This run uses the ASAP7 PDK with modified .lib files. The gates' delay, capacitance and power values were changed, so the results differ from those of the original ASAP7. The other PDK files (.lef, .gds, wire RC) are unchanged.

File: config.mk
export PLATFORM = asap7
export DESIGN_NAME = sobel_ctrl_flat
export DESIGN_NICKNAME = d
export VERILOG_FILES = /design/src/rtl/sobel_ctrl_if.sv /design/src/rtl/sobel_ctrl.sv /design/src/flat_wrapper.sv
export SDC_FILE = /design/constraint.sdc
export NUM_CORES = 1
export LEC_CHECK = 0
export BC_NLDM_LIB_FILES = /design/modified/asap7sc7p5t_AO_RVT_FF_nldm_211120.lib /design/modified/asap7sc7p5t_INVBUF_RVT_FF_nldm_220122.lib /design/modified/asap7sc7p5t_OA_RVT_FF_nldm_211120.lib /design/modified/asap7sc7p5t_SIMPLE_RVT_FF_nldm_211120.lib /design/modified/asap7sc7p5t_SEQ_RVT_FF_nldm_220123.lib
export BUFFER_PORTS_ARGS = -buffer_cell BUFx2_ASAP7_75t_R
export CORE_AREA = 1 1 10.8 10
export CORNER = BC
export CTS_CLUSTER_SIZE = 10
export DETAILED_ROUTE_END_ITERATION = 7
export DIE_AREA = 0 0 11.8 11
export PLACE_DENSITY = 0.78
export SLEW_MARGIN = 15
export SYNTH_ARGS = -nofsm -noshare
export SYNTH_HDL_FRONTEND = slang
export SYNTH_SLANG_ARGS = --single-unit
File: constraint.sdc
# times in ps, capacitances in fF
create_clock -name clk -period 260 [get_ports clk]
set_clock_uncertainty 5 [all_clocks]
set_input_delay 26 -clock clk [delete_from_list [all_inputs] [get_ports clk]]
set_output_delay 26 -clock clk [all_outputs]
set_load 1 [all_outputs]
File: src/rtl/sobel_ctrl_if.sv
// rtl/sobel_ctrl_if.sv - handshake, line-buffer and status bundle for sobel_ctrl
//
// Purpose: groups every non-clock/reset signal of sobel_ctrl so the block and
// its environment connect through one port.
//
// Signals (direction seen from the controller, i.e. the slave modport):
//   start      in   single-cycle frame-start request
//   in_valid   in   upstream pixel available
//   in_ready   out  controller accepts a pixel this cycle
//   lb_wr_en   out  shift line buffers at lb_addr (r3<=r2, r2<=r1, r1<=pixel)
//   lb_addr    out  line-buffer column address
//   out_valid  out  3x3 window complete, Sobel result to be taken
//   out_ready  in   downstream takes the result
//   out_x      out  window-centre column of the current result
//   out_y      out  window-centre row of the current result
//   busy       out  frame in progress
//   done       out  one-cycle end-of-frame pulse
interface sobel_ctrl_if #(
  parameter int AW = 12
) ();

  logic          start;
  logic          in_valid;
  logic          in_ready;
  logic          lb_wr_en;
  logic [AW-1:0] lb_addr;
  logic          out_valid;
  logic          out_ready;
  logic [AW-1:0] out_x;
  logic [AW-1:0] out_y;
  logic          busy;
  logic          done;

  // Environment side: pixel source, result sink and frame sequencer.
  modport master (
    output start,
    output in_valid,
    output out_ready,
    input  in_ready,
    input  lb_wr_en,
    input  lb_addr,
    input  out_valid,
    input  out_x,
    input  out_y,
    input  busy,
    input  done
  );

  // Controller side.
  modport slave (
    input  start,
    input  in_valid,
    input  out_ready,
    output in_ready,
    output lb_wr_en,
    output lb_addr,
    output out_valid,
    output out_x,
    output out_y,
    output busy,
    output done
  );

endinterface

File: src/rtl/sobel_ctrl.sv
// rtl/sobel_ctrl.sv - raster-scan window controller for a 3x3 Sobel datapath
//
// Purpose: accepts one pixel per handshake in raster order, steers the three
// line buffers, and announces a result each time a full 3x3 window is present
// (window centre at col-1,row-1 of the completing pixel).
//
// Parameters:
//   IMG_W  pixels per row (3..4096)
//   IMG_H  rows per image (3..4096)
//   AW     coordinate/address width, 2^AW >= max(IMG_W, IMG_H)
//
// Ports:
//   clk    single clock, rising edge
//   rst_n  asynchronous active-low reset
//   bus    sobel_ctrl_if slave: start, in_valid/in_ready, lb_wr_en/lb_addr,
//          out_valid/out_ready, out_x/out_y, busy, done
module sobel_ctrl #(
  parameter int IMG_W = 512,
  parameter int IMG_H = 512,
  parameter int AW    = 12
) (
  input  logic        clk,
  input  logic        rst_n,
  sobel_ctrl_if.slave bus
);

  typedef enum logic [1:0] {
    IDLE  = 2'd0,
    FILL  = 2'd1,
    RUN   = 2'd2,
    FLUSH = 2'd3
  } state_t;

  localparam logic [AW-1:0] COL_LAST  = AW'(IMG_W - 1);
  localparam logic [AW-1:0] ROW_LAST  = AW'(IMG_H - 1);
  localparam logic [AW-1:0] ROW_PRIME = AW'(1);
  localparam logic [AW-1:0] COL_WIN   = AW'(2);
  localparam logic [AW-1:0] ONE       = AW'(1);

  state_t        state;
  logic [AW-1:0] col;
  logic [AW-1:0] row;
  logic          out_valid_q;
  logic [AW-1:0] out_x_q;
  logic [AW-1:0] out_y_q;
  logic          done_q;

  logic          stall;
  logic          in_ready_c;
  logic          accept;
  logic          col_wrap;
  logic          window;
  logic          take;
  logic          drained;

  // A result that has not been taken blocks new pixels: accepting one could
  // complete another window and overwrite the pending coordinates.
  assign stall      = out_valid_q & ~bus.out_ready;
  assign in_ready_c = ((state == FILL) || (state == RUN)) & ~stall;
  assign accept     = bus.in_valid & in_ready_c;
  assign col_wrap   = (col == COL_LAST);
  // Rows 0 and 1 are only priming the buffers (FILL); in RUN every row is >= 2,
  // so only the column needs checking.
  assign window     = accept & (state == RUN) & (col >= COL_WIN);
  assign take       = out_valid_q & bus.out_ready;
  assign drained    = ~out_valid_q | bus.out_ready;

  always_ff @(posedge clk or negedge rst_n) begin
    if (!rst_n) begin
      state       <= IDLE;
      col         <= '0;
      row         <= '0;
      out_valid_q <= 1'b0;
      out_x_q     <= '0;
      out_y_q     <= '0;
      done_q      <= 1'b0;
    end else begin
      done_q <= 1'b0;

      // Result register: a new window may replace a result taken on this
      // same edge, so load has priority over clear.
      if (window) begin
        out_valid_q <= 1'b1;
        out_x_q     <= col - ONE;
        out_y_q     <= row - ONE;
      end else if (take) begin
        out_valid_q <= 1'b0;
      end

      if (accept) begin
        if (col_wrap) begin
          col <= '0;
          row <= row + ONE;
        end else begin
          col <= col + ONE;
        end
      end

      case (state)
        IDLE: begin
          if (bus.start) begin
            state <= FILL;
            col   <= '0;
            row   <= '0;
          end
        end
        FILL: begin
          if (accept && col_wrap && (row == ROW_PRIME)) begin
            state <= RUN;
          end
        end
        RUN: begin
          if (accept && col_wrap && (row == ROW_LAST)) begin
            state <= FLUSH;
          end
        end
        FLUSH: begin
          if (drained) begin
            state  <= IDLE;
            done_q <= 1'b1;
          end
        end
        default: state <= IDLE;
      endcase
    end
  end

  assign bus.in_ready  = in_ready_c;
  assign bus.lb_wr_en  = accept;
  assign bus.lb_addr   = col;
  assign bus.out_valid = out_valid_q;
  assign bus.out_x     = out_x_q;
  assign bus.out_y     = out_y_q;
  assign bus.busy      = (state != IDLE);
  assign bus.done      = done_q;

endmodule

File: src/flat_wrapper.sv
// flat-port wrapper written by rule: the top's interface ports become plain ports
module sobel_ctrl_flat 
#(
  parameter int IMG_W = 512,
  parameter int IMG_H = 512,
  parameter int AW    = 12
)
  (clk, rst_n, bus_start, bus_in_valid, bus_out_ready, bus_in_ready, bus_lb_wr_en, bus_lb_addr, bus_out_valid, bus_out_x, bus_out_y, bus_busy, bus_done);
  sobel_ctrl_if #(.AW(AW)) bus_i ();
  input  logic clk;
  input  logic rst_n;
  input wire logic [$bits(bus_i.start)-1:0] bus_start;
  input wire logic [$bits(bus_i.in_valid)-1:0] bus_in_valid;
  input wire logic [$bits(bus_i.out_ready)-1:0] bus_out_ready;
  output wire logic [$bits(bus_i.in_ready)-1:0] bus_in_ready;
  output wire logic [$bits(bus_i.lb_wr_en)-1:0] bus_lb_wr_en;
  output wire logic [$bits(bus_i.lb_addr)-1:0] bus_lb_addr;
  output wire logic [$bits(bus_i.out_valid)-1:0] bus_out_valid;
  output wire logic [$bits(bus_i.out_x)-1:0] bus_out_x;
  output wire logic [$bits(bus_i.out_y)-1:0] bus_out_y;
  output wire logic [$bits(bus_i.busy)-1:0] bus_busy;
  output wire logic [$bits(bus_i.done)-1:0] bus_done;
  assign bus_i.start = bus_start;
  assign bus_i.in_valid = bus_in_valid;
  assign bus_i.out_ready = bus_out_ready;
  assign bus_in_ready = bus_i.in_ready;
  assign bus_lb_wr_en = bus_i.lb_wr_en;
  assign bus_lb_addr = bus_i.lb_addr;
  assign bus_out_valid = bus_i.out_valid;
  assign bus_out_x = bus_i.out_x;
  assign bus_out_y = bus_i.out_y;
  assign bus_busy = bus_i.busy;
  assign bus_done = bus_i.done;
  sobel_ctrl #(.IMG_W(IMG_W), .IMG_H(IMG_H), .AW(AW)) u_core (.clk(clk), .rst_n(rst_n), .bus(bus_i));
endmodule
File: asap7_excerpts/config.mk
# Excerpt of asap7/config.mk
# A value set with ?= is a default, which the design's own settings replace.
export DONT_USE_CELLS          = *x1p*_ASAP7* *xp*_ASAP7*
export DONT_USE_CELLS          += SDF* ICG*
export IO_PLACER_H             ?= M4
export IO_PLACER_V             ?= M5
export MIN_ROUTING_LAYER       ?= M2
export MIN_CLK_ROUTING_LAYER   ?= M4
export MAX_ROUTING_LAYER       ?= M7
File: asap7_excerpts/tech.lef
# Excerpt of asap7/lef/asap7_tech_1x_201209.lef
LAYER M1
  TYPE ROUTING ;
  DIRECTION VERTICAL ;
  PITCH 0.036 ;
  WIDTH 0.018 ;
END M1
LAYER M2
  TYPE ROUTING ;
  DIRECTION HORIZONTAL ;
  WIDTH 0.018 ;
  PITCH 0.045 0.036 ;
END M2
LAYER M3
  TYPE ROUTING ;
  DIRECTION VERTICAL ;
  PITCH 0.036 ;
  WIDTH 0.018 ;
END M3
LAYER M4
  TYPE ROUTING ;
  DIRECTION HORIZONTAL ;
  PITCH 0.048 ;
  WIDTH 0.024 ;
END M4
LAYER M5
  TYPE ROUTING ;
  DIRECTION VERTICAL ;
  PITCH 0.048 ;
  WIDTH 0.024 ;
END M5
LAYER M6
  TYPE ROUTING ;
  DIRECTION HORIZONTAL ;
  PITCH 0.064 ;
  WIDTH 0.032 ;
END M6
LAYER M7
  TYPE ROUTING ;
  DIRECTION VERTICAL ;
  PITCH 0.064 ;
  WIDTH 0.032 ;
  TYPE ROUTING ;
  DIRECTION VERTICAL ;
END M7
# Excerpt of asap7/lef/asap7sc7p5t_28_R_1x_220121a.lef
SITE asap7sc7p5t
  CLASS CORE ;
  SIZE 0.054 BY 0.270 ;
END asap7sc7p5t
File: asap7_excerpts/setRC.tcl
# Excerpt of asap7/setRC.tcl
# kohm/um and fF/um, for estimates until the routed wires are extracted.
set_layer_rc -layer M2 -resistance 4.62311E-02 -capacitance 1.84542E-01
set_layer_rc -layer M3 -resistance 3.63251E-02 -capacitance 1.53955E-01
set_layer_rc -layer M4 -resistance 2.03083E-02 -capacitance 1.89434E-01
set_layer_rc -layer M5 -resistance 1.93005E-02 -capacitance 1.71593E-01
set_layer_rc -layer M6 -resistance 1.18619E-02 -capacitance 1.76146E-01
set_layer_rc -layer M7 -resistance 1.25311E-02 -capacitance 1.47030E-01
set_wire_rc -signal -resistance 3.23151E-02 -capacitance 1.73323E-01
set_wire_rc -clock -resistance 5.13971E-02 -capacitance 1.44549E-01
File: asap7_excerpts/modified/cells.lib
/* Modified .lib (not the original ASAP7 values) */
/* An excerpt, not the whole library; the values are the modified ones that the flow read. Cells:
   for some kinds of gate, the type with the most instances after synthesis of run 1. Some cells of
   the worst setup path after layout of run 1 are included. Some of that path's arcs have their
   delay table, with only the index points near the path's slews and loads. Of an arc's conditions,
   only those that set its delay on the path are kept. Further tables are examples, with their first
   few index points only. All files have the units and conditions of the first. Other cells,
   attributes and tables are omitted. */
/* /design/modified/asap7sc7p5t_AO_RVT_FF_nldm_211120.lib (modified) */
library (asap7sc7p5t_AO_RVT_FF_nldm_211120) {
  delay_model : table_lookup;
  capacitive_load_unit (1,ff);
  leakage_power_unit : "1pW";
  time_unit : "1ps";
  voltage_unit : "1V";
  nom_voltage : 0.77;
  lu_table_template (delay_template_7x7_x1) {
    variable_1 : input_net_transition;
    variable_2 : total_output_net_capacitance;
  }
  cell (AO21x1_ASAP7_75t_R) {
    area : 0.08748;
    leakage_power () {
      value : 126.303;
    }
    pin (Y) {
      direction : output;
      function : "(A1 * A2) + (B)";
      timing () {
        related_pin : "A1";
        timing_sense : positive_unate;
        timing_type : combinational;
        cell_rise (delay_template_7x7_x1) {
          index_1 ("5, 10");
          index_2 ("0.72, 1.44, 2.88");
          values ( \
            "12.3055, 14.5756, 18.6417", \
            "13.1817, 15.4555, 19.5162" \
          );
        }
      }
    }
    pin (A1) {
      direction : input;
      capacitance : 0.465006;
      rise_capacitance : 0.465006;
      fall_capacitance : 0.458698;
    }
    pin (A2) {
      direction : input;
      capacitance : 0.47563;
      rise_capacitance : 0.47563;
      fall_capacitance : 0.475501;
    }
    pin (B) {
      direction : input;
      capacitance : 0.475847;
      rise_capacitance : 0.470113;
      fall_capacitance : 0.475847;
    }
  }
}
/* /design/modified/asap7sc7p5t_INVBUF_RVT_FF_nldm_220122.lib (modified) */
library (asap7sc7p5t_INVBUF_RVT_FF_nldm_211120) {
  lu_table_template (delay_template_7x7_x1) {
    variable_1 : input_net_transition;
    variable_2 : total_output_net_capacitance;
  }
  cell (BUFx2_ASAP7_75t_R) {
    area : 0.0729;
    leakage_power () {
      value : 252.238;
    }
    pin (Y) {
      direction : output;
      function : "A";
    }
    pin (A) {
      direction : input;
      capacitance : 0.41547;
      rise_capacitance : 0.41547;
      fall_capacitance : 0.415228;
    }
  }
  cell (BUFx3_ASAP7_75t_R) {
    area : 0.08748;
    pin (Y) {
      direction : output;
      function : "A";
      timing () {
        related_pin : "A";
        timing_sense : positive_unate;
        timing_type : combinational;
        cell_fall (delay_template_7x7_x1) {
          index_1 ("10, 20, 40");
          index_2 ("2.88, 5.76, 11.52");
          values ( \
            "18.327, 21.5514, 27.2629", \
            "21.9927, 25.2232, 30.95", \
            "27.6003, 30.974, 36.8135" \
          );
        }
      }
    }
    pin (A) {
      direction : input;
      capacitance : 0.499329;
      rise_capacitance : 0.499224;
      fall_capacitance : 0.499329;
    }
  }
  cell (INVx1_ASAP7_75t_R) {
    area : 0.04374;
    leakage_power () {
      value : 50.2289;
    }
    pin (Y) {
      direction : output;
      function : "!A";
      timing () {
        related_pin : "A";
        timing_sense : negative_unate;
        timing_type : combinational;
        cell_rise (delay_template_7x7_x1) {
          index_1 ("5, 10");
          index_2 ("0.72, 1.44");
          values ( \
            "5.71435, 7.88715", \
            "7.34051, 9.73738" \
          );
        }
      }
    }
    pin (A) {
      direction : input;
      capacitance : 0.622182;
      rise_capacitance : 0.622147;
      fall_capacitance : 0.622182;
    }
  }
}
/* /design/modified/asap7sc7p5t_OA_RVT_FF_nldm_211120.lib (modified) */
library (asap7sc7p5t_OA_RVT_FF_nldm_211120) {
  lu_table_template (delay_template_7x7_x1) {
    variable_1 : input_net_transition;
    variable_2 : total_output_net_capacitance;
  }
  cell (OAI21x1_ASAP7_75t_R) {
    area : 0.11664;
    leakage_power () {
      value : 269.229;
    }
    pin (Y) {
      direction : output;
      function : "(!A1 * !A2) + (!B)";
      timing () {
        related_pin : "A1";
        timing_sense : negative_unate;
        timing_type : combinational;
        cell_rise (delay_template_7x7_x1) {
          index_1 ("5, 10");
          index_2 ("0.72, 1.44");
          values ( \
            "9.60637, 12.0205", \
            "11.5032, 13.8794" \
          );
        }
      }
    }
    pin (A1) {
      direction : input;
      capacitance : 1.12768;
      rise_capacitance : 1.12768;
      fall_capacitance : 1.11468;
    }
    pin (A2) {
      direction : input;
      capacitance : 0.981817;
      rise_capacitance : 0.980625;
      fall_capacitance : 0.981817;
    }
    pin (B) {
      direction : input;
      capacitance : 1.25479;
      rise_capacitance : 1.25423;
      fall_capacitance : 1.25479;
    }
  }
}
/* /design/modified/asap7sc7p5t_SIMPLE_RVT_FF_nldm_211120.lib (modified) */
library (asap7sc7p5t_SIMPLE_RVT_FF_nldm_250407) {
  lu_table_template (delay_template_7x7) {
    variable_1 : input_net_transition;
    variable_2 : total_output_net_capacitance;
  }
  power_lut_template (power_template_7x7) {
    variable_1 : input_transition_time;
    variable_2 : total_output_net_capacitance;
  }
  cell (AND2x2_ASAP7_75t_R) {
    area : 0.08748;
    pin (Y) {
      direction : output;
      function : "(A * B)";
      timing () {
        related_pin : "B";
        timing_sense : positive_unate;
        timing_type : combinational;
        cell_rise (delay_template_7x7) {
          index_1 ("5, 10");
          index_2 ("1.44, 2.88");
          values ( \
            "13.5339, 15.8695", \
            "14.8869, 17.2123" \
          );
        }
      }
    }
    pin (A) {
      direction : input;
      capacitance : 0.548561;
      rise_capacitance : 0.548561;
      fall_capacitance : 0.537609;
    }
    pin (B) {
      direction : input;
      capacitance : 0.559701;
      rise_capacitance : 0.558855;
      fall_capacitance : 0.559701;
    }
  }
  cell (AND3x1_ASAP7_75t_R) {
    area : 0.08748;
    cell_leakage_power : 121.227;
    leakage_power () {
      value : 121.227;
    }
    pin (Y) {
      direction : output;
      function : "(A * B * C)";
    }
    pin (A) {
      direction : input;
      capacitance : 0.633722;
      rise_capacitance : 0.632849;
      fall_capacitance : 0.633722;
    }
    pin (B) {
      direction : input;
      capacitance : 0.594074;
      rise_capacitance : 0.594074;
      fall_capacitance : 0.583238;
    }
    pin (C) {
      direction : input;
      capacitance : 0.626054;
      rise_capacitance : 0.626054;
      fall_capacitance : 0.614474;
    }
  }
  cell (NAND2x1_ASAP7_75t_R) {
    area : 0.08748;
    cell_leakage_power : 113.916;
    leakage_power () {
      value : 113.916;
    }
    pin (Y) {
      direction : output;
      function : "(!A) + (!B)";
      timing () {
        related_pin : "A";
        timing_sense : negative_unate;
        timing_type : combinational;
        cell_rise (delay_template_7x7) {
          index_1 ("5, 10");
          index_2 ("0.72, 1.44, 2.88");
          values ( \
            "10.159, 12.7819, 17.8806", \
            "12.3061, 14.9447, 20.0781" \
          );
        }
      }
    }
    pin (A) {
      direction : input;
      capacitance : 0.787655;
      rise_capacitance : 0.787655;
      fall_capacitance : 0.763076;
    }
    pin (B) {
      direction : input;
      capacitance : 0.788801;
      rise_capacitance : 0.787626;
      fall_capacitance : 0.788801;
    }
  }
  cell (NOR2x1_ASAP7_75t_R) {
    area : 0.08748;
    cell_leakage_power : 67.8919;
    leakage_power () {
      value : 67.8919;
    }
    pin (Y) {
      direction : output;
      function : "(!A * !B)";
      timing () {
        related_pin : "A";
        timing_sense : negative_unate;
        timing_type : combinational;
        cell_rise (delay_template_7x7) {
          index_1 ("5, 10");
          index_2 ("0.72, 1.44, 2.88");
          values ( \
            "8.9924, 11.496, 16.3928", \
            "10.6076, 13.1912, 18.1125" \
          );
        }
      }
      internal_power () {
        related_pin : "B";
        rise_power (power_template_7x7) {
          index_1 ("5, 10, 20");
          index_2 ("0.72, 1.44");
          values ( \
            "0.804232, 0.822818", \
            "0.783568, 0.798981", \
            "0.779917, 0.787737" \
          );
        }
      }
    }
    pin (A) {
      direction : input;
      capacitance : 1.10033;
      rise_capacitance : 1.06328;
      fall_capacitance : 1.10033;
    }
    pin (B) {
      direction : input;
      capacitance : 1.11523;
      rise_capacitance : 1.11523;
      fall_capacitance : 1.11325;
    }
  }
  cell (OR4x1_ASAP7_75t_R) {
    area : 0.10206;
    cell_leakage_power : 186.432;
    leakage_power () {
      value : 186.432;
    }
    pin (Y) {
      direction : output;
      function : "(A) + (B) + (C) + (D)";
    }
    pin (A) {
      direction : input;
      capacitance : 0.591237;
      rise_capacitance : 0.591237;
      fall_capacitance : 0.589842;
    }
    pin (B) {
      direction : input;
      capacitance : 0.552281;
      rise_capacitance : 0.54193;
      fall_capacitance : 0.552281;
    }
    pin (C) {
      direction : input;
      capacitance : 0.551101;
      rise_capacitance : 0.539699;
      fall_capacitance : 0.551101;
    }
    pin (D) {
      direction : input;
      capacitance : 0.567399;
      rise_capacitance : 0.555003;
      fall_capacitance : 0.567399;
    }
  }
  cell (OR5x1_ASAP7_75t_R) {
    area : 0.11664;
    pin (Y) {
      direction : output;
      function : "(A) + (B) + (C) + (D) + (E)";
      timing () {
        related_pin : "D";
        timing_sense : positive_unate;
        timing_type : combinational;
        cell_fall (delay_template_7x7) {
          index_1 ("20, 40, 80");
          index_2 ("0.72, 1.44, 2.88, 5.76");
          values ( \
            "37.6344, 41.192, 46.9498, 56.4757", \
            "40.7592, 44.3492, 50.1388, 59.6734", \
            "45.0334, 48.7347, 54.7392, 64.523" \
          );
        }
      }
    }
    pin (A) {
      direction : input;
      capacitance : 0.510606;
      rise_capacitance : 0.510606;
      fall_capacitance : 0.508892;
    }
    pin (B) {
      direction : input;
      capacitance : 0.47023;
      rise_capacitance : 0.459976;
      fall_capacitance : 0.47023;
    }
    pin (C) {
      direction : input;
      capacitance : 0.468427;
      rise_capacitance : 0.457674;
      fall_capacitance : 0.468427;
    }
    pin (D) {
      direction : input;
      capacitance : 0.468792;
      rise_capacitance : 0.457205;
      fall_capacitance : 0.468792;
    }
    pin (E) {
      direction : input;
      capacitance : 0.505484;
      rise_capacitance : 0.493159;
      fall_capacitance : 0.505484;
    }
  }
  cell (TIEHIx1_ASAP7_75t_R) {
    area : 0.04374;
    cell_leakage_power : 1.4097;
    leakage_power () {
      value : 1.4097;
    }
    pin (H) {
      direction : output;
      function : "1";
    }
  }
  cell (XNOR2x1_ASAP7_75t_R) {
    area : 0.17496;
    pin (Y) {
      direction : output;
      function : "(A * B) + (!A * !B)";
      timing () {
        related_pin : "A";
        timing_sense : positive_unate;
        timing_type : combinational;
        when : "B";
        cell_fall (delay_template_7x7) {
          index_1 ("20, 40, 80");
          index_2 ("1.44, 2.88");
          values ( \
            "19.6227, 22.7839", \
            "23.7294, 26.9436", \
            "29.3771, 32.6939" \
          );
        }
      }
    }
    pin (A) {
      direction : input;
      capacitance : 1.44585;
      rise_capacitance : 1.40746;
      fall_capacitance : 1.44585;
    }
    pin (B) {
      direction : input;
      capacitance : 1.46135;
      rise_capacitance : 1.44906;
      fall_capacitance : 1.46135;
    }
  }
  cell (XNOR2x2_ASAP7_75t_R) {
    area : 0.16038;
    cell_leakage_power : 233.091;
    leakage_power () {
      value : 233.091;
    }
    pin (Y) {
      direction : output;
      function : "(A * B) + (!A * !B)";
      timing () {
        related_pin : "B";
        timing_sense : non_unate;
        timing_type : combinational;
        cell_rise (delay_template_7x7) {
          index_1 ("10, 20, 40");
          index_2 ("1.44, 2.88");
          values ( \
            "22.6179, 24.9747", \
            "25.3576, 27.7129", \
            "29.1034, 31.461" \
          );
        }
      }
      internal_power () {
        related_pin : "B";
        rise_power (power_template_7x7) {
          index_1 ("5, 10");
          index_2 ("1.44, 2.88");
          values ( \
            "1.20438, 1.22339", \
            "1.19288, 1.21075" \
          );
        }
      }
    }
    pin (A) {
      direction : input;
      capacitance : 0.930726;
      rise_capacitance : 0.925214;
      fall_capacitance : 0.930726;
    }
    pin (B) {
      direction : input;
      capacitance : 0.872332;
      rise_capacitance : 0.872332;
      fall_capacitance : 0.789667;
    }
  }
}
/* /design/modified/asap7sc7p5t_SEQ_RVT_FF_nldm_220123.lib (modified) */
library (asap7sc7p5t_SEQ_RVT_FF_nldm_220123) {
  lu_table_template (delay_template_7x7) {
    variable_1 : input_net_transition;
    variable_2 : total_output_net_capacitance;
  }
  power_lut_template (passive_power_template_7x1) {
    variable_1 : input_transition_time;
  }
  cell (DFFASRHQNx1_ASAP7_75t_R) {
    area : 0.37908;
    leakage_power () {
      value : 520.532;
    }
    pin (QN) {
      direction : output;
      function : "IQN";
      timing () {
        related_pin : "CLK";
        timing_sense : non_unate;
        timing_type : rising_edge;
        cell_fall (delay_template_7x7) {
          index_1 ("20, 40");
          index_2 ("0.72, 1.44, 2.88");
          values ( \
            "49.8453, 54.6242, 62.3409", \
            "54.9084, 59.6833, 67.3888" \
          );
        }
      }
    }
    pin (CLK) {
      direction : input;
      capacitance : 0.412585;
      rise_capacitance : 0.412585;
      fall_capacitance : 0.412426;
      internal_power () {
        when : "(!D * !RESETN * !SETN * !QN)";
        rise_power (passive_power_template_7x1) {
          index_1 ("5, 10");
          values ( \
            "0.491715, 0.4846" \
          );
        }
      }
    }
    pin (D) {
      direction : input;
      capacitance : 0.511212;
      rise_capacitance : 0.511212;
      fall_capacitance : 0.508819;
    }
    pin (RESETN) {
      direction : input;
      capacitance : 0.658385;
      rise_capacitance : 0.658385;
      fall_capacitance : 0.656248;
    }
    pin (SETN) {
      direction : input;
      capacitance : 0.954857;
      rise_capacitance : 0.95293;
      fall_capacitance : 0.954857;
    }
    ff (IQN,IQNN) {
      clear : "!SETN";
      clocked_on : "CLK";
      next_state : "!D";
      preset : "!RESETN";
    }
  }
}
Results with the modified .lib:
=== After elaboration in Yosys (flattened, before gate mapping) ===
Cells that the tools add are included.

* Bits in read-only memories: 0
* Bits in latches: 0
* Register bits after elaboration: 52
* Bits in writable memories: 0
* Output and inout bits: 41
* Memories: 0

* Reduce and logical (&&, ||, !) cells: 8
* Eq/ne operators: 10
* Add/subtract/negate cells: 4
* Shift operators: 0
* Divide/modulo/power cells: 0
* Bitwise gates (word level): 10
* Multipliers: 0
* Muxes and demuxes: 17
* Magnitude comparators: 1

{| class="wikitable"
|+ Operators with widths
! cell !! count
|-
| 2-to-1 mux 12 bit || 8
|-
| adder 12 x 1 -> 12 bit (second input constant) || 2
|-
| == test 12 x 9 -> 1 bit (second input constant) || 2
|-
| subtractor 12 x 1 -> 12 bit (second input constant) || 2
|-
| == test 12 x 1 -> 1 bit (second input constant) || 1
|-
| >= comparator 12 x 2 -> 1 bit (second input constant) || 1
|-
| 2-to-1 mux 2 bit || 4
|-
| case mux 2 bit (4 select lines) || 1
|-
| AND 1 bit || 6
|-
| != test 2 bit (second input constant) || 3
|-
| == test 2 bit (second input constant) || 2
|-
| 2-to-1 mux 1 bit || 4
|-
| AND reduction 4 bit || 1
|-
| nonzero test 2 bit || 2
|-
| logical AND 1 bit || 3
|-
| NOT 1 bit || 3
|-
| == test 2 x 1 -> 1 bit (second input constant) || 1
|-
| zero test 2 bit || 1
|-
| != test 2 x 1 -> 1 bit (second input constant) || 1
|-
| logical OR 1 bit || 1
|-
| bitwise OR 1 bit || 1
|}

=== Longest topological paths before layout ===
Gate-level depths: netlist of run 1.

* Depth in word-level cells: 9
* Depth in mapped cells: 8
* Gate-level depth less buffers: 5

=== Worst setup path before layout of run 1 ===
OpenSTA, ideal clock, no wires.

* Path type: reg-to-reg
* Start: register u_core.state[0]
* End: register u_core.row[9]
* Arrival: 234.5 ps
* Stages on the path, launching flop included: 9
* Clock period less this slack: 257.3 ps
* Slack: 2.7 ps
* Cells stage by stage: DFFASRHQNx1 BUFx6f XNOR2x1 OR5x1 BUFx6f OR5x1 BUFx6f XOR2x2 AND2x2

* Longest elaborated chain between the ends: 7

{| class="wikitable"
|+ RTL lines
! item !! RTL line !! source
|-
| start: declaration || sobel_ctrl.sv:40 || <nowiki>state_t state;</nowiki>
|-
| start signal: assignment || sobel_ctrl.sv:70 || <nowiki>state <= IDLE;</nowiki>
|-
| start signal: assignment || sobel_ctrl.sv:102 || <nowiki>state <= FILL;</nowiki>
|-
| start signal: assignment || sobel_ctrl.sv:109 || <nowiki>state <= RUN;</nowiki>
|-
| == test 2 x 1 -> 1 bit or == test 2 bit (tied branches) || sobel_ctrl.sv:59 || <nowiki>assign in_ready_c = ((state == FILL) || (state == RUN)) & ~stall;</nowiki>
|-
| logical OR 1 bit || sobel_ctrl.sv:59 ||
|-
| AND 1 bit || sobel_ctrl.sv:59 ||
|-
| AND 1 bit || sobel_ctrl.sv:60 || <nowiki>assign accept = bus.in_valid & in_ready_c;</nowiki>
|-
| 2-to-1 mux 12 bit || sobel_ctrl.sv:90 || <nowiki>if (accept) begin</nowiki>
|-
| 2-to-1 mux 12 bit || sobel_ctrl.sv:101 || <nowiki>if (bus.start) begin</nowiki>
|-
| 2-to-1 mux 12 bit (*) || sobel_ctrl.sv:99 || <nowiki>case (state)</nowiki>
|-
| end signal: assignment || sobel_ctrl.sv:93 || <nowiki>row <= row + ONE;</nowiki>
|-
| end: declaration || sobel_ctrl.sv:42 || <nowiki>logic [AW-1:0] row;</nowiki>
|}

Every way passes the cells marked *; elsewhere a longest branch is shown, timed or not.
A chain may end at the register's enable or synchronous reset.

=== Worst setup path in the final report of run 1 ===
* Start: register u_core.state[1]
* End: register u_core.col[11] (netlist: u_core.bus.lb_addr[11])

* Longest elaborated chain between the ends: 7

{| class="wikitable"
|+ RTL lines
! item !! RTL line !! source
|-
| == test 2 x 1 -> 1 bit or == test 2 bit (tied branches) || sobel_ctrl.sv:59 ||
|-
| logical OR 1 bit || sobel_ctrl.sv:59 ||
|-
| AND 1 bit || sobel_ctrl.sv:59 ||
|-
| AND 1 bit || sobel_ctrl.sv:60 ||
|-
| 2-to-1 mux 12 bit || sobel_ctrl.sv:90 ||
|-
| 2-to-1 mux 12 bit || sobel_ctrl.sv:101 ||
|-
| 2-to-1 mux 12 bit (*) || sobel_ctrl.sv:99 ||
|-
| end signal: assignment || sobel_ctrl.sv:95 || <nowiki>col <= col + ONE;</nowiki>
|-
| end: declaration || sobel_ctrl.sv:41 || <nowiki>logic [AW-1:0] col;</nowiki>
|}

Marks and branches as above.

=== The excerpt's cells in the synthesized netlist of run 1 ===
{| class="wikitable"
|+ Instances and area
! cell !! count !! total area (um^2)
|-
| DFFASRHQNx1 || 52 || 19.712
|-
| INVx1 || 42 || 1.837
|-
| NOR2x1 || 27 || 2.362
|-
| AO21x1 || 26 || 2.274
|-
| XNOR2x2 || 25 || 4.010
|-
| AND3x1 || 25 || 2.187
|-
| BUFx2 || 21 || 1.531
|-
| AND2x2 || 16 || 1.400
|-
| OR4x1 || 13 || 1.327
|-
| NAND2x1 || 11 || 0.962
|-
| OR5x1 || 8 || 0.933
|-
| OAI21x1 || 7 || 0.816
|-
| BUFx3 || 5 || 0.437
|-
| XNOR2x1 || 1 || 0.175
|-
| TIEHIx1 || 1 || 0.044
|-
| types not in the excerpt (10) || 38 || 4.447
|-
| all cells || 318 || 44.454
|}

=== Cell delays on the worst setup path of the routed design of run 1 ===
Loads are pin plus wire capacitance. Wire resistance can move a delay away from a plain table lookup.

* Path type: reg-to-reg
* Clock arrival at the launching flip-flop: 45.9 ps

{| class="wikitable"
|+ Arc by arc
! cell !! pins !! edges !! wire delay to the input (ps) !! slew at the input (ps) !! load capacitance (fF) !! cell delay (ps) !! arrival at the output (ps)
|-
| DFFASRHQNx1 || CLK->QN || rise->fall || 0.0 || 31.9 || 2.15 || 61.4 || 107.3
|-
| XNOR2x1 || A->Y || fall->fall || 0.1 || 28.6 || 2.59 || 23.9 || 131.3
|-
| OR5x1 || E->Y || fall->fall || 0.1 || 19.8 || 1.68 || 42.3 || 173.7
|-
| BUFx3 || A->Y || fall->fall || 0.1 || 18.8 || 8.49 || 26.7 || 200.6
|-
| OR5x1 || D->Y || fall->fall || 1.5 || 22.6 || 1.77 || 42.8 || 244.9
|-
| XNOR2x2 || B->Y || fall->rise || 0.2 || 19.5 || 0.60 || 23.8 || 269.0
|-
| AND2x2 || B->Y || rise->rise || 0.0 || 6.7 || 0.54 || 12.5 || 281.5
|}

* Arrival: 281.6 ps
* Required time: 287.6 ps
* Slack: 6.1 ps

Results with the modified .lib:
==> results of run 1 <==
logic make-up after synthesis:
kind of cell	Yosys count
other	1
buffers and inverters	73
AND/OR/NAND/NOR	125
AO/OA/AOI/OAI	36
XOR/XNOR	31
flip-flops	52
per-stage QoR:
| stage | hold slack, ps | instances | area, um2 | power [uW] |
|---|---|---|---|---|
| after floorplan | 0.3777 | 369 | 46.69 | 1100 |
| after global placement | 41.96 | 477 | 51.70 | 1224 |
| after detailed placement | 41.79 | 477 | 51.70 | 1232 |
| after CTS | 0.6123 | 486 | 52.40 | 1340 |
| after global routing | 1.194 | 486 | 52.40 | 1379 |
| final | -6.566 | 486 | 52.40 | 1332 |
worst paths after layout:
path | start | end | slack [ps] | depth (start not counted)
setup / recovery | u_core.state[1]$_DFFE_PN0P_ | u_core.bus.lb_addr[11]$_DFF_PN0_ | 6 | 6
min in group clk | bus_in_valid | u_core.bus.lb_addr[0]$_DFF_PN0_ | 10 | 4
setup reg to reg | u_core.state[1]$_DFFE_PN0P_ | u_core.bus.lb_addr[11]$_DFF_PN0_ | 6 | 6
hold reg to reg | u_core.bus.out_x[7]$_DFFE_PN0P_ | u_core.bus.out_x[7]$_DFFE_PN0P_ | 42 | 1
max in group asynchronous | rst_n | u_core.bus.out_y[5]$_DFFE_PN0P_ | 214 | 1
hold / removal | rst_n | u_core.bus.lb_addr[3]$_DFF_PN0_ | -7 | 1
area by class of cell:
type	instances	share of cell area [%]
sequential	52	37.62
multi-input combinational	192	38.48
tap	66	3.673
inverter	42	3.506
clock buffer	8	1.196
tie	52	4.341
timing repair buffer	74	11.19
synth_stat cells:
| cell | count | area (um2) |
|---|---|---|
| BUFx3_ASAP7_75t_R | 5 | 0.4374 |
| AND3x1_ASAP7_75t_R | 25 | 2.187 |
| DFFASRHQNx1_ASAP7_75t_R | 52 | 19.71 |
| XNOR2x2_ASAP7_75t_R | 25 | 4.010 |
| AND2x2_ASAP7_75t_R | 16 | 1.400 |
| BUFx2_ASAP7_75t_R | 21 | 1.531 |
| NAND3x1_ASAP7_75t_R | 2 | 0.3208 |
| XOR2x2_ASAP7_75t_R | 5 | 0.8019 |
| AOI21x1_ASAP7_75t_R | 2 | 0.2333 |
| AND5x1_ASAP7_75t_R | 2 | 0.2333 |
| OR2x2_ASAP7_75t_R | 6 | 0.5249 |
| NOR3x1_ASAP7_75t_R | 1 | 0.1604 |
| NOR2x1_ASAP7_75t_R | 27 | 2.362 |
| INVx1_ASAP7_75t_R | 42 | 1.837 |
| OR3x1_ASAP7_75t_R | 7 | 0.6124 |
| TIEHIx1_ASAP7_75t_R | 1 | 0.04374 |
| AO21x1_ASAP7_75t_R | 26 | 2.274 |
| OR4x1_ASAP7_75t_R | 13 | 1.327 |
| OAI21x1_ASAP7_75t_R | 7 | 0.8165 |
| OR5x1_ASAP7_75t_R | 8 | 0.9331 |
| NAND2x1_ASAP7_75t_R | 11 | 0.9623 |
| XNOR2x1_ASAP7_75t_R | 1 | 0.1750 |
| AND4x1_ASAP7_75t_R | 7 | 0.7144 |
| OA211x2_ASAP7_75t_R | 1 | 0.1166 |
| BUFx6f_ASAP7_75t_R | 5 | 0.7290 |
registers in the layout, indices dropped and copies added (netlist names):
name                  count
u_core.bus.lb_addr       12
u_core.bus.done           1
u_core.bus.out_valid      1
u_core.bus.out_x         12
u_core.bus.out_y         12
u_core.row               12
u_core.state              2
worst max-delay path, stage by stage (launching register included):
cell and delay (ps):
DFFASRHQNx1_ASAP7_75t_R 61, XNOR2x1_ASAP7_75t_R 24, OR5x1_ASAP7_75t_R 42, BUFx3_ASAP7_75t_R 27, OR5x1_ASAP7_75t_R 43, XNOR2x2_ASAP7_75t_R 24, AND2x2_ASAP7_75t_R 13
power by group:
group / total, uW / leakage (uW) / switching, uW / internal [uW]
logic: 598 / 0.0475 / 234 / 364
clock network: 116 / 0.00114 / 76.8 / 39.2
registers: 618 / 0.0157 / 62.2 / 556
total: 1330 / 0.0644 / 373 / 960
layer usage:
layer	vias up	part of all wire [%]	wire (um)	GRT usage, %
M6	0	0	0	0
M7	-	0	0	0
M5	0	2.9	22	2.352
M4	24	12	89	2.033
M2	1605	39	294	18.43
M1	1169	-	-	-
M3	197	46	349	13.27
==> reports/qor.csv, run 1 <==
metric;value;unit
gr-usage-all-layers;7.300;%
capturing_element_type_of_the_critical_path;register;
post_synth_num_cell_types;25;
layout_setup_ws;6.055;ps
cts.hold.buffers_added;1;
globalRoute.totalOverflow;0;
synth.ff_latch_count;52;
post_synthesis_share_of_cell_area_spent_on_full_adders_half_adders_and_majority_gates;0;%
dp_wirelength;575.8;um
violations;hold timing;
tritoncts;done;
drtPass1Iterations;4;
synth-simple-area-share;26.40;%
drt-vias-per-instance;6.163;
worst_pin_slew;178.2;ps
die_w;11.80;um
largest_net_degree_at_the_start_of_global_routing;53;
final.hold.worst_slack;-6.566;ps
place_congestion;0.5622;
synth_xor_area_share;11.22;%
wire_length_of_the_first_global_routing_pass;1.262;mm
required;288;ps
final_net_count;424;
routed_wirelength;756;um
rows;33;
setup_repair_after_global_routing_missed_its_margin;false;
dieArea;129.8;um2
routed-via-count;2995;
cts_setup_buffers;0;
drive_above_1_share;32.14;%
detailedRoute.firstIterationViolations;99;
ys.warnings.count;1;
max-clock-path-buffers;2;
max_cap_violations;0;
powerDensity;25430;nW/um2
place_ws;12.42;ps
wl_per_cell;1.556;um
timing.hold.worst.class;in -> async;
antenna_cells_inserted;0;
report.final.slew_viol_count;0;
drc_errors;0;
clock_slew_at_reported_path_ffs;32;ps
cts-resized-gates;0;
clk_latency;46;ps
synth-seq-area-share;44.34;%
p_leak;0.06438;uW
cts.sink_count;52;
cts_root_buf;BUFx2_ASAP7_75t_R;
cts-htree-levels;2;
synth-compound-area-share;7.740;%
timing_hold_violations_final;5;
layout_commonest_cell;BUFx2_ASAP7_75t_R;
syn-instance-count;318;
mostFrequentLayoutCells;BUFx2_ASAP7_75t_R (53), DFFASRHQNx1_ASAP7_75t_R (52), TIEHIx1_ASAP7_75t_R (52);
multi_input_combinational_cell_area;20.16;um2
timing.critical_path.from_type;register;
die_h;11;um
setup_tns;0;ps
sequential_cell_area;19.71;um2
post-route-period-util;97.67;%
via_count_of_the_first_global_routing_pass;2729;
timing.fmax;3938;MHz
postLayoutCoreUtil;60.17;%
final_period_minus_worst_setup_slack;253.9;ps
timing.setup.critical_path_class;reg -> reg;
slew-limit-headroom;44.30;%
final-setup-viol-count;0;
fillerInstances;449;
cp.arrival;282;ps
area_growth_syn_to_layout;17.88;%
initial_utilization;51.05;%
post_synth.cell_area_avg;0.1398;um2
synth_comb_area_leader;simple AND/OR/NAND/NOR gates;
io_buffer_count;45;
cts_made_buffers;5;
core_footprint;87.09;um2
status;finished with violations;
top_level_ports;46;
worst_ir_drop_vdd;8.187;mV
cp_max_fo;11;
synth_area;44.45;um2
antenna_violating_nets_post_route;0;
(Power assumes the default switching activity.)
==> run 2: changes to the inputs <==
--- a/config.mk
+++ b/config.mk
@@ -6,7 +6,7 @@
 export NUM_CORES = 1
 export LEC_CHECK = 0
 export BC_NLDM_LIB_FILES = /design/modified/asap7sc7p5t_AO_RVT_FF_nldm_211120.lib /design/modified/asap7sc7p5t_INVBUF_RVT_FF_nldm_220122.lib /design/modified/asap7sc7p5t_OA_RVT_FF_nldm_211120.lib /design/modified/asap7sc7p5t_SIMPLE_RVT_FF_nldm_211120.lib /design/modified/asap7sc7p5t_SEQ_RVT_FF_nldm_220123.lib
-export BUFFER_PORTS_ARGS = -buffer_cell BUFx2_ASAP7_75t_R
+export BUFFER_PORTS_ARGS = -buffer_cell BUFx4_ASAP7_75t_R
 export CORE_AREA = 1 1 10.8 10
 export CORNER = BC
 export CTS_CLUSTER_SIZE = 10
==> constraint.sdc (replaced) <==
# times in ps, capacitances in fF
create_clock -name clk -period 220 [get_ports clk]
set_clock_uncertainty 5 [all_clocks]
set_input_delay 22 -clock clk [delete_from_list [all_inputs] [get_ports clk]]
set_output_delay 22 -clock clk [all_outputs]
set_load 1 [all_outputs]
Results with the modified .lib:
==> run 2 against run 1 <==
Net effect:
- the flow finishes with violations (setup timing)
- register-to-register slack worse by 26 ps
- sequential share of layout area down 3.2 points
- largest cell class unchanged
- fmax increased by 5.7%
- combinational power grew 38%
- critical endpoint is now u_core.row[10]$_DFF_PN0_
- via count increased by 4.1%
- critical path depth decreased by 1
==> reports/qor.csv, run 2 (synthesized netlist as in run 1, its figures left out) <==
metric;value;unit
clock_power_share;7.6;%
slew-limit-headroom;45.76;%
routed_wirelength;807;um
cts.sink_count;52;
dp_wirelength;597.6;um
final_period_minus_worst_setup_slack;240.3;ps
cp.arrival;266;ps
capturing_element_type_of_the_critical_path;register;
clk_latency;46;ps
worstRegToRegCells;5;
fillerInstances;483;
largest_net_degree_at_the_start_of_global_routing;53;
crit_family;simple AND/OR/NAND/NOR gates;
top_level_ports;46;
routed-wl-m3;399;um
dieArea;129.8;um2
cts-htree-levels;2;
worst-path-stages;5;
worst_ir_drop_vdd;9.422;mV
p_leak;0.08540;uW
tritoncts;done;
sequential_cell_area;19.71;um2
setup_repair_after_global_routing_missed_its_margin;true;
drt-vias-per-instance;6.017;
drt-m2-wl;287;um
antenna_violating_nets_post_route;0;
drc_errors;0;
cp_max_fo;5;
reg2reg_slack;-20;ps
power.switching_fraction;27.04;%
timing.hold.worst.class;in -> reg;
crit_path_frequent_cell;OR4x1_ASAP7_75t_R;
post-route-period-util;109.2;%
place_congestion;0.5432;
required;246;ps
layout_setup_ws;-20.34;ps
antenna_cells_inserted;0;
globalRoute.totalOverflow;0;
postLayoutCoreUtil;65.76;%
routed-via-count;3117;
area_growth_syn_to_layout;28.83;%
m4_wirelength;97;um
cts_made_buffers;5;
post_dp_cell_area;55.14;um2
setup_tns;-633.5;ps
report.final.slew_viol_count;0;
cpMaxStageDelayCell;DFFASRHQNx1_ASAP7_75t_R;
drive_above_1_share;37.39;%
multi_input_combinational_cell_area;20.37;um2
timing_hold_violations_final;0;
via_count_of_the_first_global_routing_pass;2871;
max-clock-path-buffers;2;
total_internal_power;1228;uW
cpPeakStageDelay;59;ps
initial_utilization;51.05;%
die_w;11.80;um
cts_root_buf;BUFx2_ASAP7_75t_R;
mostFrequentLayoutCells;DFFASRHQNx1_ASAP7_75t_R (52), TIEHIx1_ASAP7_75t_R (52), BUFx3_ASAP7_75t_R (49);
status;finished with violations;
core_footprint;87.09;um2
timing.rr.start;u_core.bus.lb_addr[4]$_DFF_PN0_;
worst_pin_slew;173.6;ps
switchingPower;455.2;uW
worst_path_buf_inv;0;
hold_depth;4;
timing.critical_path.from_type;register;
worstReg2RegEnd;u_core.row[10]$_DFF_PN0_;
powerDensity;29390;nW/um2
timing.hold.worst.start;bus_in_valid;
gr-usage-all-layers;7.713;%
clock_slew_at_reported_path_ffs;33;ps
io_buffer_count;45;
wire_length_of_the_first_global_routing_pass;1.323;mm
drtPass1Iterations;4;
timing.fmax;4161;MHz
timing.setup.critical_path_class;reg -> reg;
final-setup-viol-count;47;
combinationalPowerShare;49.1;%
seq_power_share;43.4;%
cp_cell_instances;OR4x1 > OR4x1 > OR5x1 > OAI21x1 > OA211x2;
detailedRoute.firstIterationViolations;63;
rows;33;
stdcell_area;57.27;um2
violations;setup timing;
max_cap_violations;0;
wl_per_cell;1.558;um
endpoint_of_the_worst_hold_path;u_core.bus.lb_addr[0]$_DFF_PN0_;
final_net_count;457;
die_h;11;um
-- run 2: cell types whose count changed in the layout (fill, tap and decap cells not counted), moves of 2 or more --
| cell | before | now |
|---|---|---|
| BUFx4_ASAP7_75t_R | 0 | 45 |
| BUFx6f_ASAP7_75t_R | 1 | 8 |
| BUFx3_ASAP7_75t_R | 27 | 49 |
| INVx3_ASAP7_75t_R | 0 | 2 |
| BUFx2_ASAP7_75t_R | 53 | 8 |
-- run 2: per-stage QoR --
stage	cells	hold slack, ps	worst slack (ps)	power [uW]
final	518	11.12	-20.34	1683
after global routing	518	9.452	-26.37	1740
after CTS	514	10.17	-19.02	1686
after detailed placement	500	35.29	-15.27	1559
after global placement	500	35.40	-12.11	1550
after floorplan	369	-3.622	-32.64	1305
-- run 2: routing by layer --
metal / vias to the layer above / track usage (%) / part of all wire (%)
M7: - / 0 / 0
M6: 0 / 0 / 0
M5: 0 / 2.289 / 2.7
M4: 23 / 1.720 / 12
M3: 186 / 15.41 / 49
M2: 1674 / 18.34 / 36
M1: 1234 / - / -
-- run 2: tightest hold or removal path: stages --
cell	delay (ps)
BUFx2_ASAP7_75t_R	12
BUFx4_ASAP7_75t_R	21
AO21x1_ASAP7_75t_R	15
AND3x1_ASAP7_75t_R	10
-- run 2: layout make-up --
class,count,area share (%)
multi-input combinational,192,35.57
tie,52,3.971
inverter,42,3.208
clock inverter,2,0.2546
tap,66,3.360
clock buffer,5,0.6365
timing repair buffer,107,18.58
sequential,52,34.42
-- run 2: worst max path at each step --
stage / startpoint / end
6_report: u_core.bus.lb_addr[4]$_DFF_PN0_ / u_core.row[10]$_DFF_PN0_
5_1_grt: u_core.bus.out_valid$_DFFE_PN0P_ / u_core.bus.lb_addr[9]$_DFF_PN0_
4_1_cts: u_core.bus.out_valid$_DFFE_PN0P_ / u_core.row[5]$_DFF_PN0_
3_5_place_dp: u_core.bus.out_valid$_DFFE_PN0P_ / u_core.bus.lb_addr[11]$_DFF_PN0_
3_3_place_gp: u_core.bus.out_valid$_DFFE_PN0P_ / u_core.bus.lb_addr[11]$_DFF_PN0_
2_1_floorplan: u_core.bus.out_valid$_DFFE_PN0P_ / u_core.row[9]$_DFF_PN0_
-- run 2: power groups by stage --
stage | sequential [uW] | combinational, uW | clock (uW)
3_5_place_dp | 745 | 814 | 0
5_1_grt | 737 | 864 | 139
6_report | 730 | 826 | 127
2_1_floorplan | 735 | 571 | 0
4_1_cts | 731 | 824 | 131
3_3_place_gp | 743 | 807 | 0
-- run 2: repair_timing --
action,4_1_cts,5_1_grt
pin swaps,19,18
hold buffers,3,0
setup endpoints to repair,47,51
gates resized for setup,7,8
setup buffers,2,6
hold endpoints to repair,53,0
gates cloned,2,0
==> run 3: changes to the inputs <==
--- a/config.mk
+++ b/config.mk
@@ -7,12 +7,12 @@
 export LEC_CHECK = 0
 export BC_NLDM_LIB_FILES = /design/modified/asap7sc7p5t_AO_RVT_FF_nldm_211120.lib /design/modified/asap7sc7p5t_INVBUF_RVT_FF_nldm_220122.lib /design/modified/asap7sc7p5t_OA_RVT_FF_nldm_211120.lib /design/modified/asap7sc7p5t_SIMPLE_RVT_FF_nldm_211120.lib /design/modified/asap7sc7p5t_SEQ_RVT_FF_nldm_220123.lib
 export BUFFER_PORTS_ARGS = -buffer_cell BUFx4_ASAP7_75t_R
-export CORE_AREA = 1 1 10.8 10
+export CORE_AREA = 1 1 11.5 10.7
 export CORNER = BC
 export CTS_CLUSTER_SIZE = 10
 export DETAILED_ROUTE_END_ITERATION = 7
-export DIE_AREA = 0 0 11.8 11
-export PLACE_DENSITY = 0.78
+export DIE_AREA = 0 0 12.5 11.7
+export PLACE_DENSITY = 0.69
 export SLEW_MARGIN = 15
 export SYNTH_ARGS = -nofsm -noshare
 export SYNTH_HDL_FRONTEND = slang
Results with the modified .lib:
==> run 3 against run 2 <==
Net effect:
- the run still ends with setup timing unresolved
- die area grew 13%
- utilization shrank 5.2 points
- via count grew 3.0%
- final cell count grew 3.5%
- first-iteration DRC count shrank 22%
- non-clock buffer count grew 13
- worst setup slack lost 3.7 ps
- design area grew 4.2%
- critical path type unchanged
- largest cell class unchanged
==> reports/qor.csv, run 3 (synthesized netlist as in run 1, its figures left out) <==
metric;value;unit
via_count_of_the_first_global_routing_pass;2961;
routed-wl-m3;411;um
drtPass1Iterations;3;
cts.sink_count;52;
stdcell_area;59.66;um2
p_leak;0.09297;uW
cp.arrival;275;ps
timing.hold.worst.class;in -> reg;
timing.fmax;4097;MHz
largest_net_degree_at_the_start_of_global_routing;53;
finish.cell_count_without_fillers;536;
place_congestion;0.5553;
layout_commonest_cell;BUFx3_ASAP7_75t_R;
status;finished with violations;
routed-via-count;3211;
timing_hold_violations_final;0;
rows;35;
area_growth_syn_to_layout;34.21;%
cp_max_fo;8;
final-setup-viol-count;50;
initial_utilization;45.14;%
mostFrequentLayoutCells;BUFx3_ASAP7_75t_R (56), DFFASRHQNx1_ASAP7_75t_R (52), TIEHIx1_ASAP7_75t_R (52);
cts-htree-levels;2;
dieArea;146.3;um2
max-clock-path-buffers;2;
globalRoute.totalOverflow;0;
placed_cell_count;503;
wire_length_of_the_first_global_routing_pass;1.383;mm
cts_root_buf;BUFx2_ASAP7_75t_R;
antenna_violating_nets_post_route;0;
worst_pin_slew;163.3;ps
post_dp_cell_area;55.17;um2
antenna_cells_inserted;0;
violations;setup timing;
routed_wirelength;854;um
layout_setup_ws;-24.07;ps
drt-m2-wl;316;um
io_buffer_count;45;
slew-limit-headroom;48.97;%
report.final.slew_viol_count;0;
m4_wirelength;101;um
setup_repair_after_global_routing_missed_its_margin;true;
timing.setup.critical_path_class;reg -> reg;
powerDensity;29640;nW/um2
report.power.total;1768;uW
drive_above_1_share;41.20;%
seq_power_share;42.0;%
required;251;ps
detailedRoute.firstIterationViolations;49;
tritoncts;done;
total_internal_power;1278;uW
max_cap_violations;0;
clock_power_share;8.3;%
final_net_count;470;
clock_slew_at_reported_path_ffs;39;ps
die_w;12.50;um
combinationalPowerShare;49.8;%
drt-vias-per-instance;5.991;
core_footprint;98.49;um2
capturing_element_type_of_the_critical_path;register;
dp_wirelength;628.4;um
top_level_ports;46;
worst_ir_drop_vdd;11.66;mV
power.switching_fraction;27.72;%
timing.critical_path.from_type;register;
die_h;11.70;um
final_period_minus_worst_setup_slack;244.1;ps
cts_made_buffers;5;
gr-usage-all-layers;7.267;%
setup_tns;-737.7;ps
post-route-period-util;110.9;%
drc_errors;0;
clk_latency;49;ps
wl_per_cell;1.593;um
switchingPower;490.1;uW
==> run 3: stage by stage <==
stage	setup WS (ps)	utilization, %	hold slack (ps)
final	-24.07	60.58	6.805
after global routing	-27.91	60.58	5.762
after CTS	-22.72	57.88	6.789
after detailed placement	-16.99	56.02	35.88
after global placement	-13.83	56.02	35.71
after floorplan	-32.64	-	-3.622
==> run 3: path summary, 6_finish.rpt <==
path / startpoint / end / slack (ps) / cells past startpoint
max in group asynchronous: rst_n / u_core.bus.out_y[10]$_DFFE_PN0P_ / 151 / 3
max reg2reg: u_core.state[1]$_DFFE_PN0P_ / u_core.bus.lb_addr[7]$_DFF_PN0_ / -24 / 6
min: bus_in_valid / u_core.bus.lb_addr[0]$_DFF_PN0_ / 7 / 4
min in group asynchronous: rst_n / u_core.bus.lb_addr[11]$_DFF_PN0_ / 22 / 3
min reg2reg: u_core.bus.out_x[7]$_DFFE_PN0P_ / u_core.bus.out_x[7]$_DFFE_PN0P_ / 43 / 1
max: u_core.state[1]$_DFFE_PN0P_ / u_core.bus.lb_addr[7]$_DFF_PN0_ / -24 / 6
==> run 3: worst max-delay path: stages, from the launching register on <==
cell and delay, ps:
DFFASRHQNx1_ASAP7_75t_R 62, XNOR2x1_ASAP7_75t_R 21, OR5x1_ASAP7_75t_R 44, BUFx6f_ASAP7_75t_R 22, OR5x1_ASAP7_75t_R 40, XNOR2x2_ASAP7_75t_R 23, AND2x2_ASAP7_75t_R 13
==> run 3: power groups by stage <==
stage	combinational, uW	sequential (uW)	clock (uW)
6_report	880	742	146
5_1_grt	921	751	156
4_1_cts	833	733	147
3_5_place_dp	816	747	0
3_3_place_gp	809	744	0
2_1_floorplan	571	735	0
==> run 3: timing repair <==
item                                   CTS  global route
endpoints found under the hold margin   52             0
setup endpoints to repair               50            51
pin swaps                               18            20
hold buffers                             2             0
setup buffers                            5            13
gates cloned                             2             4
gates resized for setup                 12            30
==> run 3: final cells by class <==
cell class                 count  area, um2
sequential                    52      19.71
multi-input combinational    192      20.86
fill                         533      38.83
clock inverter                 3     0.2624
clock buffer                   5     0.3645
tap                           70      2.041
tie                           52      2.274
timing repair buffer         120      12.29
inverter                      42      1.852
==> run 3: per-layer routing <==
layer  part of all wire, %  GRT usage [%]
M3                      48          14.09
M7                       0              0
M2                      37          17.16
M4                      12          2.232
M5                     2.9          2.248
M6                       0              0
